### config.mk
export PLATFORM = asap7
export DESIGN_NAME = led_pulse_driver
export DESIGN_NICKNAME = d
export VERILOG_FILES = /design/src/rtl/led_pulse_driver_pkg.sv /design/src/rtl/led_pulse_driver_cycle_timer.sv /design/src/rtl/led_pulse_driver.sv
export SDC_FILE = /design/constraint.sdc
export NUM_CORES = 1
export LEC_CHECK = 0
export ABC_AREA = 1
export BUFFER_PORTS_ARGS = -buffer_cell BUFx2_ASAP7_75t_R
export CAP_MARGIN = 20
export CELL_PAD_IN_SITES_DETAIL_PLACEMENT = 0
export CELL_PAD_IN_SITES_GLOBAL_PLACEMENT = 1
export CORE_MARGIN = 0.75
export CORE_UTILIZATION = 40
export CORNER = BC
export CTS_CLUSTER_DIAMETER = 15
export DETAILED_ROUTE_END_ITERATION = 8
export GPL_TIMING_DRIVEN = 0
export HOLD_SLACK_MARGIN = 12.0
export PLACE_DENSITY_LB_ADDON = 0.08
export SYNTH_ARGS = -nofsm -noshare
export SYNTH_HDL_FRONTEND = slang
export SYNTH_SLANG_ARGS = --single-unit
### constraint.sdc
# times in ps, capacitances in fF
create_clock -name clock -period 285 [get_ports clock]
set_input_delay 28.5 -clock clock [delete_from_list [all_inputs] [get_ports clock]]
set_output_delay 28.5 -clock clock [all_outputs]
set_load 0.5 [all_outputs]
### src/rtl/led_pulse_driver_pkg.sv
`default_nettype none
// +------------------------------------------------------------------+
// | Module  : led_pulse_driver_pkg                                    |
// | Purpose : Shared state encoding and sizing helpers for the LED    |
// |           output drivers.                                         |
// | Rev     : 1.0                                                      |
// +------------------------------------------------------------------+
package led_pulse_driver_pkg;

  // Encoding is fixed so sibling output drivers decode the same values.
  typedef enum logic [1:0] {
    IDLE = 2'd0,
    ON   = 2'd1,
    GAP  = 2'd2
  } led_state_t;

  function automatic int max_of(input int a, input int b);
    return (a > b) ? a : b;
  endfunction

  // Timer wide enough for the longer phase; never narrower than one bit
  // so a 1-cycle ON/GAP configuration still yields a legal vector.
  function automatic int timer_width(input int on_cycles, input int gap_cycles);
    int w;
    w = $clog2(max_of(on_cycles, gap_cycles));
    return (w < 1) ? 1 : w;
  endfunction

endpackage
`default_nettype wire

### src/rtl/led_pulse_driver_cycle_timer.sv
`default_nettype none
// +------------------------------------------------------------------+
// | Module  : led_pulse_driver_cycle_timer                            |
// | Purpose : Loadable down-counter with a zero flag. Holds at zero   |
// |           rather than wrapping.                                   |
// | Rev     : 1.0                                                      |
// +------------------------------------------------------------------+
module led_pulse_driver_cycle_timer #(
  parameter int WIDTH = 8
) (
  input  logic             clock,
  input  logic             reset_n,
  input  logic             load,
  input  logic [WIDTH-1:0] load_value,
  output logic             zero
);

  logic [WIDTH-1:0] r_count;

  // Load has priority; otherwise count down and park at zero.
  always_ff @(posedge clock or negedge reset_n) begin
    if (!reset_n) begin
      r_count <= '0;
    end else if (load) begin
      r_count <= load_value;
    end else if (r_count != '0) begin
      r_count <= r_count - WIDTH'(1);
    end
  end

  assign zero = (r_count == '0);

endmodule
`default_nettype wire

### src/rtl/led_pulse_driver.sv
`default_nettype none
// +------------------------------------------------------------------+
// | Module  : led_pulse_driver                                        |
// | Purpose : Turns one-cycle event flags into visible LED pulses,    |
// |           each followed by a forced dark gap. Events arriving     |
// |           mid-pulse are queued in a saturating counter.           |
// | Rev     : 1.0                                                      |
// +------------------------------------------------------------------+
module led_pulse_driver
  import led_pulse_driver_pkg::*;
#(
  parameter bit INVERT      = 1'b1,
  parameter int ON_CYCLES   = 5_000_000,
  parameter int GAP_CYCLES  = 5_000_000,
  parameter int MAX_PENDING = 15
) (
  input  logic                               clock,
  input  logic                               reset_n,
  input  logic                               event_flag,
  output logic                               led_signal,
  output logic                               busy,
  output logic [$clog2(MAX_PENDING+1)-1:0]   pending,
  output logic                               overflow_flag
);

  localparam int            PW         = $clog2(MAX_PENDING + 1);
  localparam int            TW         = timer_width(ON_CYCLES, GAP_CYCLES);
  localparam logic [TW-1:0] C_ON_LOAD  = TW'(ON_CYCLES - 1);
  localparam logic [TW-1:0] C_GAP_LOAD = TW'(GAP_CYCLES - 1);
  localparam logic [PW-1:0] C_PEND_MAX = PW'(MAX_PENDING);
  localparam bit            C_LIT      = !INVERT;
  localparam bit            C_DARK     = INVERT;

  led_state_t        r_state;
  logic              w_demand;
  logic              w_consume;
  logic              w_timer_load;
  logic [TW-1:0]     w_timer_value;
  logic              w_timer_zero;

  // A new pulse may start whenever there is a live flag or a queued event.
  assign w_demand = event_flag || (pending != '0);

  led_pulse_driver_cycle_timer #(
    .WIDTH (TW)
  ) u_timer (
    .clock      (clock),
    .reset_n    (reset_n),
    .load       (w_timer_load),
    .load_value (w_timer_value),
    .zero       (w_timer_zero)
  );

  // Decode when a pulse starts (consume) and what the timer reloads with.
  always_comb begin
    w_consume     = 1'b0;
    w_timer_load  = 1'b0;
    w_timer_value = C_ON_LOAD;
    case (r_state)
      IDLE: begin
        if (w_demand) begin
          w_consume    = 1'b1;
          w_timer_load = 1'b1;
        end
      end
      ON: begin
        if (w_timer_zero) begin
          w_timer_load  = 1'b1;
          w_timer_value = C_GAP_LOAD;
        end
      end
      GAP: begin
        if (w_timer_zero && w_demand) begin
          w_consume    = 1'b1;
          w_timer_load = 1'b1;
        end
      end
      default: ;
    endcase
  end

  // Phase sequencing with LED drive and busy registered alongside the state.
  always_ff @(posedge clock or negedge reset_n) begin
    if (!reset_n) begin
      r_state    <= IDLE;
      busy       <= 1'b0;
      led_signal <= C_DARK;
    end else begin
      case (r_state)
        IDLE: begin
          if (w_consume) begin
            r_state    <= ON;
            busy       <= 1'b1;
            led_signal <= C_LIT;
          end
        end
        ON: begin
          if (w_timer_zero) begin
            r_state    <= GAP;
            led_signal <= C_DARK;
          end
        end
        GAP: begin
          if (w_timer_zero) begin
            if (w_consume) begin
              // Straight into the next pulse: no IDLE cycle in between.
              r_state    <= ON;
              led_signal <= C_LIT;
            end else begin
              r_state <= IDLE;
              busy    <= 1'b0;
            end
          end
        end
        default: begin
          r_state    <= IDLE;
          busy       <= 1'b0;
          led_signal <= C_DARK;
        end
      endcase
    end
  end

  // Saturating queue of events not yet started; a flag coinciding with a
  // consume is serviced directly and leaves the count untouched.
  always_ff @(posedge clock or negedge reset_n) begin
    if (!reset_n) begin
      pending       <= '0;
      overflow_flag <= 1'b0;
    end else begin
      overflow_flag <= 1'b0;
      if (event_flag && !w_consume) begin
        if (pending == C_PEND_MAX) begin
          overflow_flag <= 1'b1;
        end else begin
          pending <= pending + PW'(1);
        end
      end else if (!event_flag && w_consume) begin
        pending <= pending - PW'(1);
      end
    end
  end

endmodule
`default_nettype wire

==> metrics.md, run 1 <==
| Metric | Value |
|---|---|
| Worst Path Max Fanout | `5` |
| Post-DP HPWL | `311 um` |
| H-tree levels | `2` |
| # DRC | `0` |
| Setup violations, final | `0` |
| Routed wl M4 | `19 um` |
| Worst endpoint required time | `310 ps` |
| Hold Crit Class | `input pin to async pin` |
| I/O pin total | `10` |
| Setup TNS | `0 ps` |
| Vias/cell | `5.73` |
| IO Port Bufs | `9` |
| Seq pwr share | `36.9%` |
| Sum of buffers and inverters on the critical path | `0` |
| Max Cap Violations | `0` |
| Slew Limit Fails | `0` |
| Worst skew pair latency | `38 ps` |
| P_leak | `18.4 nW` |
| Vias in the first global route | `1619` |
| Clk_skew | `3.43 ps` |
| Syn. warnings | `1` |
| CP endpoint kind | `register` |
| M3 WL post-DR | `212 um` |
| Flops & latches, synth | `32` |
| Worst-Margin Slew | `106 ps` |
| Vias | `1713` |
| RSZ-0062 raised after global routing | `false` |
| Filler Cell Count | `344` |
| FMAX | `3690 MHz` |
| Initial Utilization | `41.0%` |
| Worst vdd ir | `3.59 mV` |
| Row Count | `30` |
| Slowest stage cell, crit path | `DFFASRHQNx1` |
| Final nets | `242` |
| Switch share | `32.3%` |
| Slowest cell delay on critical path | `55 ps` |
| Gr ovfl total | `0` |
| DRT Pass-1 Iters | `3` |
| Core area | `66.5 um2` |
| Post-layout util | `49.3%` |
| Hold_ws | `16.8 ps` |
| Clock Pin Slew Worst Setup and Hold Paths | `23 ps` |
| DRT M2 WL | `179 um` |
| Register area share after synthesis | `44.5%` |
| Final hold violation count | `0` |
| Average cell area after synthesis | `0.147 um2` |
| Area grow syn2layout | `20.3%` |
| Chip height | `9.75 um` |
| Pwr dens | `12300 mW/mm2` |
| Top layer in use | `M5` |
| Global-route wire length before repair | `714 um` |
| Commonest non-fill, non-tap cells in the layout | `DFFASRHQNx1, TIEHIx1, NOR2x1` |
| Clk buf depth | `2` |
| Gate power share | `27.2%` |
| Clock network power share | `35.9%` |
| Wire per inst | `1.41 um` |
| P_int | `273 uW` |
| Period utilisation layout | `95.1%` |
| Num CTS Buffers | `5` |
| CP arrival | `295 ps` |
| Initial drt markers | `27` |
| Post-Syn Area | `27.3 um2` |
| Crit Path Category | `register to register` |
| Gpl congestion | `0.519` |
| Status | `finished clean` |
| Count of cell types in the netlist | `29` |
| Gr usage total | `5.86%` |
| Post-Syn Instances | `185` |
| Die area | `95.1 um2` |
| Sw power | `131 uW` |
| Largest net degree at the start of global routing | `33` |
| Min Tclk post-route | `271 ps` |
| Relative slew slack | `66.8%` |
| WL final | `423 um` |
| CTS Root Cell | `BUFx2` |
| Worst-path cell chain | `NAND2x1, NOR2x1, NAND2x2, NOR3x2, AOI21x1, NAND2x2, FAx1, XOR2x2, OAI21x1, NAND2x1` |
| CP startpoint kind | `register` |
| Die X | `9.75 um` |
| Antenna diode count | `0` |
| Antenna Nets Post-Route | `0` |
| CP delay by family, top | `simple AND/OR/NAND/NOR gates` |
| CTS tree | `built` |
| Fraction of layout instances using a drive strength above 1 | `29.3%` |
| Clk sinks | `32` |
-- per-layer routing --
metal	vias to the layer above	global-route usage, %
M7	-	0
M1	669	-
M6	0	0
M4	13	1.94
M2	984	13.7
M5	0	1.85
M3	47	11.2
-- cells by family (layout without fill, tap and decap cells) --
| kind of cell | after synthesis | count (layout) | synth area share (%) |
|---|---|---|---|
| AO/OA/AOI/OAI | 41 | 41 | 16.5 |
| AND/OR/NAND/NOR | 76 | 76 | 26.8 |
| other | 1 | 32 | 0.161 |
| XOR/XNOR | 12 | 12 | 7.06 |
| flip-flops | 32 | 32 | 44.5 |
| buffers and inverters | 22 | 45 | 4.23 |
| adder cells (fa/ha/maj) | 1 | 1 | 0.749 |
-- cell usage after synthesis, drive strengths merged --
cell type  instances  share of area (%)
FA                 1               0.75
INV               20                3.4
AND4               1               0.37
NAND2             25                8.7
NOR2              24                8.3
DFFASRHQN         32                 45
BUF                2               0.80
AOI211             1               0.64
AO21              17                5.9
AOI21              8                3.4
OR2                2               0.64
NAND3              1               0.59
OA22               1               0.54
OAI21              8                3.4
OA211              2               0.86
AND2               5                1.6
XOR2               5                2.9
NOR3               3                1.8
AND3              15                4.8
TIEHI              1               0.16
OA21               3                1.1
AOI22              1               0.54
XNOR2              7                4.1
-- power groups by stage --
stage	logic (mW)	registers, mW	clock network [mW]
floorplan	0.0857	0.153	0
global placement	0.108	0.153	0
detailed placement	0.109	0.153	0
CTS	0.110	0.149	0.148
global route	0.116	0.150	0.154
finish	0.110	0.149	0.145
-- state kept, by name, summed over array words and instances (netlist names) --
name and cells:
busy 1, led_signal 1, overflow_flag 1, pending 4, r_state 2, u_timer.r_count 23
-- through the flow --
step	power, mW	cell area, um2	std cells	setup WS (ps)
floorplan	0.238	28.6	216	17.4
global placement	0.261	31.0	285	-0.625
detailed placement	0.263	31.0	285	-3.90
CTS	0.407	32.2	295	2.98
global route	0.419	32.8	299	1.83
finish	0.404	32.8	299	14.1
-- worst register-to-register path, stage delays in order (launching register included) --
cell and delay (ps):
DFFASRHQNx1 55, NAND2x1 18, NOR2x1 17, NAND2x2 20, NOR3x2 20, AOI21x1 22
NAND2x2 18, FAx1 34, XOR2x2 35, OAI21x1 8, NAND2x1 11
-- area by class of cell --
type | instances | area (um2) | area share (%)
buffer | 2 | 0.219 | 0.667
clock buffer | 8 | 1.01 | 3.07
inverter | 20 | 0.933 | 2.85
multi-input combinational | 130 | 14.2 | 43.2
sequential | 32 | 12.1 | 37.0
tap | 60 | 1.75 | 5.34
tie | 32 | 1.40 | 4.27
timing repair buffer | 15 | 1.17 | 3.56
-- final timing paths --
check,start,end,slack (ps),depth (start not counted)
max,u_timer.r_count[4],pending[2],14,10
min,reset_n,pending[1],17,2
max reg2reg,u_timer.r_count[4],pending[2],14,10
min reg2reg,u_timer.r_count[22],u_timer.r_count[22],38,1
max in group asynchronous,reset_n,led_signal,222,2
min in group clock,event_flag,overflow_flag,20,3
-- what timing repair did --
item / 4_1_cts / 5_1_grt
hold endpoints to repair: 31 / 0
setup endpoints to repair: 1 / 1
pin swaps: 1 / 4
gates resized for setup: 1 / 2
setup buffers: 1 / 4
hold buffers: 1 / 0
(Power assumes the default switching activity.)
==> run 2: changes to the inputs <==
Settings changed: CELL_PAD_IN_SITES_DETAIL_PLACEMENT 0 to 2, CELL_PAD_IN_SITES_GLOBAL_PLACEMENT 1 to 2.
==> run 2 against run 1 <==
Against the previous run:
- total power increased by 0.56%
- core utilization increased by 0.44 points
- clock skew increased by 0.076 ps
- sequential share of layout area decreased by 0.33 points
- setup slack got worse by 6.6 ps
- fmax decreased by 2.4%
- non-clock buffer count increased by 4
- design area increased by 0.89%
- largest cell class unchanged
- largest power group unchanged
==> metrics.md, run 2 (synthesis results as in run 1) <==
| Metric | Value |
|---|---|
| Vias in the first global route | `1759 (+8.6%)` |
| CP startpoint kind | `register` |
| DRT M2 WL | `200 um (+12%)` |
| Total Power | `406 uW (+0.56%)` |
| Antenna Nets Post-Route | `0 (unchanged)` |
| Dpl cells | `285 (unchanged)` |
| Setup violations, final | `0 (unchanged)` |
| Largest net degree at the start of global routing | `33 (unchanged)` |
| Pwr dens | `12300 mW/mm2 (-0.33%)` |
| Worst skew pair latency | `38 ps (about the same)` |
| Fraction of layout instances using a drive strength above 1 | `30.0% (+0.75 points)` |
| CP endpoint kind | `register` |
| Clock network power share | `35.9% (about the same)` |
| P_leak | `18.9 nW (+2.5%)` |
| Gate power share | `27.3% (about the same)` |
| Die area | `95.1 um2 (unchanged)` |
| Clock Pin Slew Worst Setup and Hold Paths | `24 ps (about the same)` |
| Crit Path Category | `register to register` |
| I/O pin total | `10 (unchanged)` |
| # DRC | `0 (unchanged)` |
| Row Count | `30 (unchanged)` |
| Reg with most FFs | `u_timer.r_count` |
| Sw power | `133 uW (+1.7%)` |
| Status | `finished clean` |
| CTS tree | `built` |
| Relative slew slack | `64.7% (-2.2 points)` |
| Clk_skew | `3.50 ps (+0.0763 ps)` |
| CP arrival | `302 ps (+6 ps)` |
| Worst vdd ir | `2.24 mV (-38%)` |
| Worst endpoint required time | `309 ps (about the same)` |
| Gr ovfl total | `0 (unchanged)` |
| WL final | `501 um (+18%)` |
| Clk sinks | `32 (unchanged)` |
| Initial drt markers | `14 (-48%)` |
| Worst-Margin Slew | `113 ps (+6.92 ps)` |
| Chip height | `9.75 um (unchanged)` |
| Area grow syn2layout | `21.3%` |
| IO Port Bufs | `9 (unchanged)` |
| Slew Limit Fails | `0 (unchanged)` |
| Die X | `9.75 um (unchanged)` |
| Wire per inst | `1.65 um (+17%)` |
| Gr usage total | `6.85% (+0.99 points)` |
| Final nets | `246 (+1.7%)` |
| Global-route wire length before repair | `821 um (+15%)` |
| M3 WL post-DR | `270 um (+27%)` |
| H-tree levels | `2 (unchanged)` |
| Min Tclk post-route | `277 ps (+6.58 ps)` |
| Max Cap Violations | `0 (unchanged)` |
| Hold Crit Class | `input pin to async pin` |
| DRT Pass-1 Iters | `2 (-1)` |
| P_int | `273 uW (about the same)` |
| Vias/cell | `5.87 (+2.5%)` |
| Switch share | `32.7% (+0.37 points)` |
| Routed wl M4 | `20 um (+5.3%)` |
| Gpl congestion | `0.522 (+0.50%)` |
| Largest register FFs | `23 (unchanged)` |
| Seq pwr share | `36.8% (about the same)` |
| Antenna diode count | `0 (unchanged)` |
| Commonest non-fill, non-tap cells in the layout | `DFFASRHQNx1, TIEHIx1, NOR2x1, NAND2x1, INVx1` |
| CTS Root Cell | `BUFx2` |
| Core area | `66.5 um2 (unchanged)` |
| Hold_ws | `12.5 ps (-4.25 ps)` |
| Vias | `1779 (+3.9%)` |
| FMAX | `3600 MHz (-2.4%)` |
| Clk buf depth | `2 (unchanged)` |
| Biggest regs | `u_timer.r_count: 23 flops, pending: 4 flops, r_state: 2 flops` |
| Initial Utilization | `41.0% (unchanged)` |
| Period utilisation layout | `97.4% (+2.3 points)` |
| Non-Filler Instances | `303 (+1.3%)` |
| Post-DP HPWL | `375 um (+21%)` |
| Final hold violation count | `0 (unchanged)` |
| Worst Path Max Fanout | `5 (unchanged)` |
| Num CTS Buffers | `5 (unchanged)` |
run 2: cell types whose count changed in the layout (fill, tap and decap cells not counted):
cell,change
NAND2x2,-1
BUFx3,+4
NAND2x1,+1
run 2: what timing repair did:
action                     4_1_cts  5_1_grt
setup endpoints to repair        1        3
hold buffers                     1        0
hold endpoints to repair        31        0
setup buffers                    1        8
pin swaps                        1        3
resized for setup                1        1
run 2: worst paths after layout:
| check | start | to | slack, ps | cells past startpoint |
|---|---|---|---|---|
| max in group asynchronous | reset_n | led_signal | 218 | 2 |
| setup reg to reg | u_timer.r_count[4] | pending[2] | 8 | 10 |
| hold reg to reg | led_signal | led_signal | 39 | 1 |
| min in group clock | event_flag | overflow_flag | 19 | 3 |
| hold / removal | reset_n | u_timer.r_count[21] | 13 | 2 |
| setup / recovery | u_timer.r_count[4] | pending[2] | 8 | 10 |
run 2: power groups by stage:
| stage | Clock [mW] | Combinational, mW | Sequential (mW) |
|---|---|---|---|
| global placement | 0 | 0.108 | 0.153 |
| detailed placement | 0 | 0.111 | 0.154 |
| global route | 0.154 | 0.116 | 0.150 |
| floorplan | 0 | 0.0857 | 0.153 |
| CTS | 0.148 | 0.111 | 0.149 |
| finish | 0.146 | 0.111 | 0.149 |
run 2: layout make-up:
type | count | area, um2
inverters | 20 | 0.933
multi-input cells | 130 | 14.1
fillers | 451 | 33.4
well taps | 60 | 1.75
tie cells | 32 | 1.40
clock buffers | 8 | 1.01
flip-flops and latches | 32 | 12.1
repair buffers | 19 | 1.52
plain buffers | 2 | 0.219
run 2: layer usage:
layer | vias up | GRT usage [%] | part of all wire [%]
M5 | 0 | 1.94 | 1.8
M6 | 0 | 0 | 0
M4 | 16 | 1.94 | 4.0
M1 | 677 | - | -
M2 | 1033 | 13.8 | 40
M7 | - | 0 | 0
M3 | 53 | 15.2 | 54
run 2: through the flow:
stage                     setup TNS (ps)  instance area, um2  setup slack (ps)  util [%]
final                                  0                33.1              7.52      49.7
after global routing               -1.06                33.1             -1.06      49.7
after CTS                              0                32.2              2.03      48.5
after detailed placement           -6.26                31.0             -6.26      46.6
after global placement            -0.619                31.0            -0.619      46.6
after floorplan                        0                28.6              17.4         -
run 2: worst max-delay path, stage by stage, from the launching register on:
cell and delay, ps:
DFFASRHQNx1 53, NAND2x1 17, NOR2x1 17, NAND2x2 23, NOR3x2 21, AOI21x1 22
NAND2x2 18, FAx1 34, XOR2x2 35, OAI21x1 8, NAND2x1 11
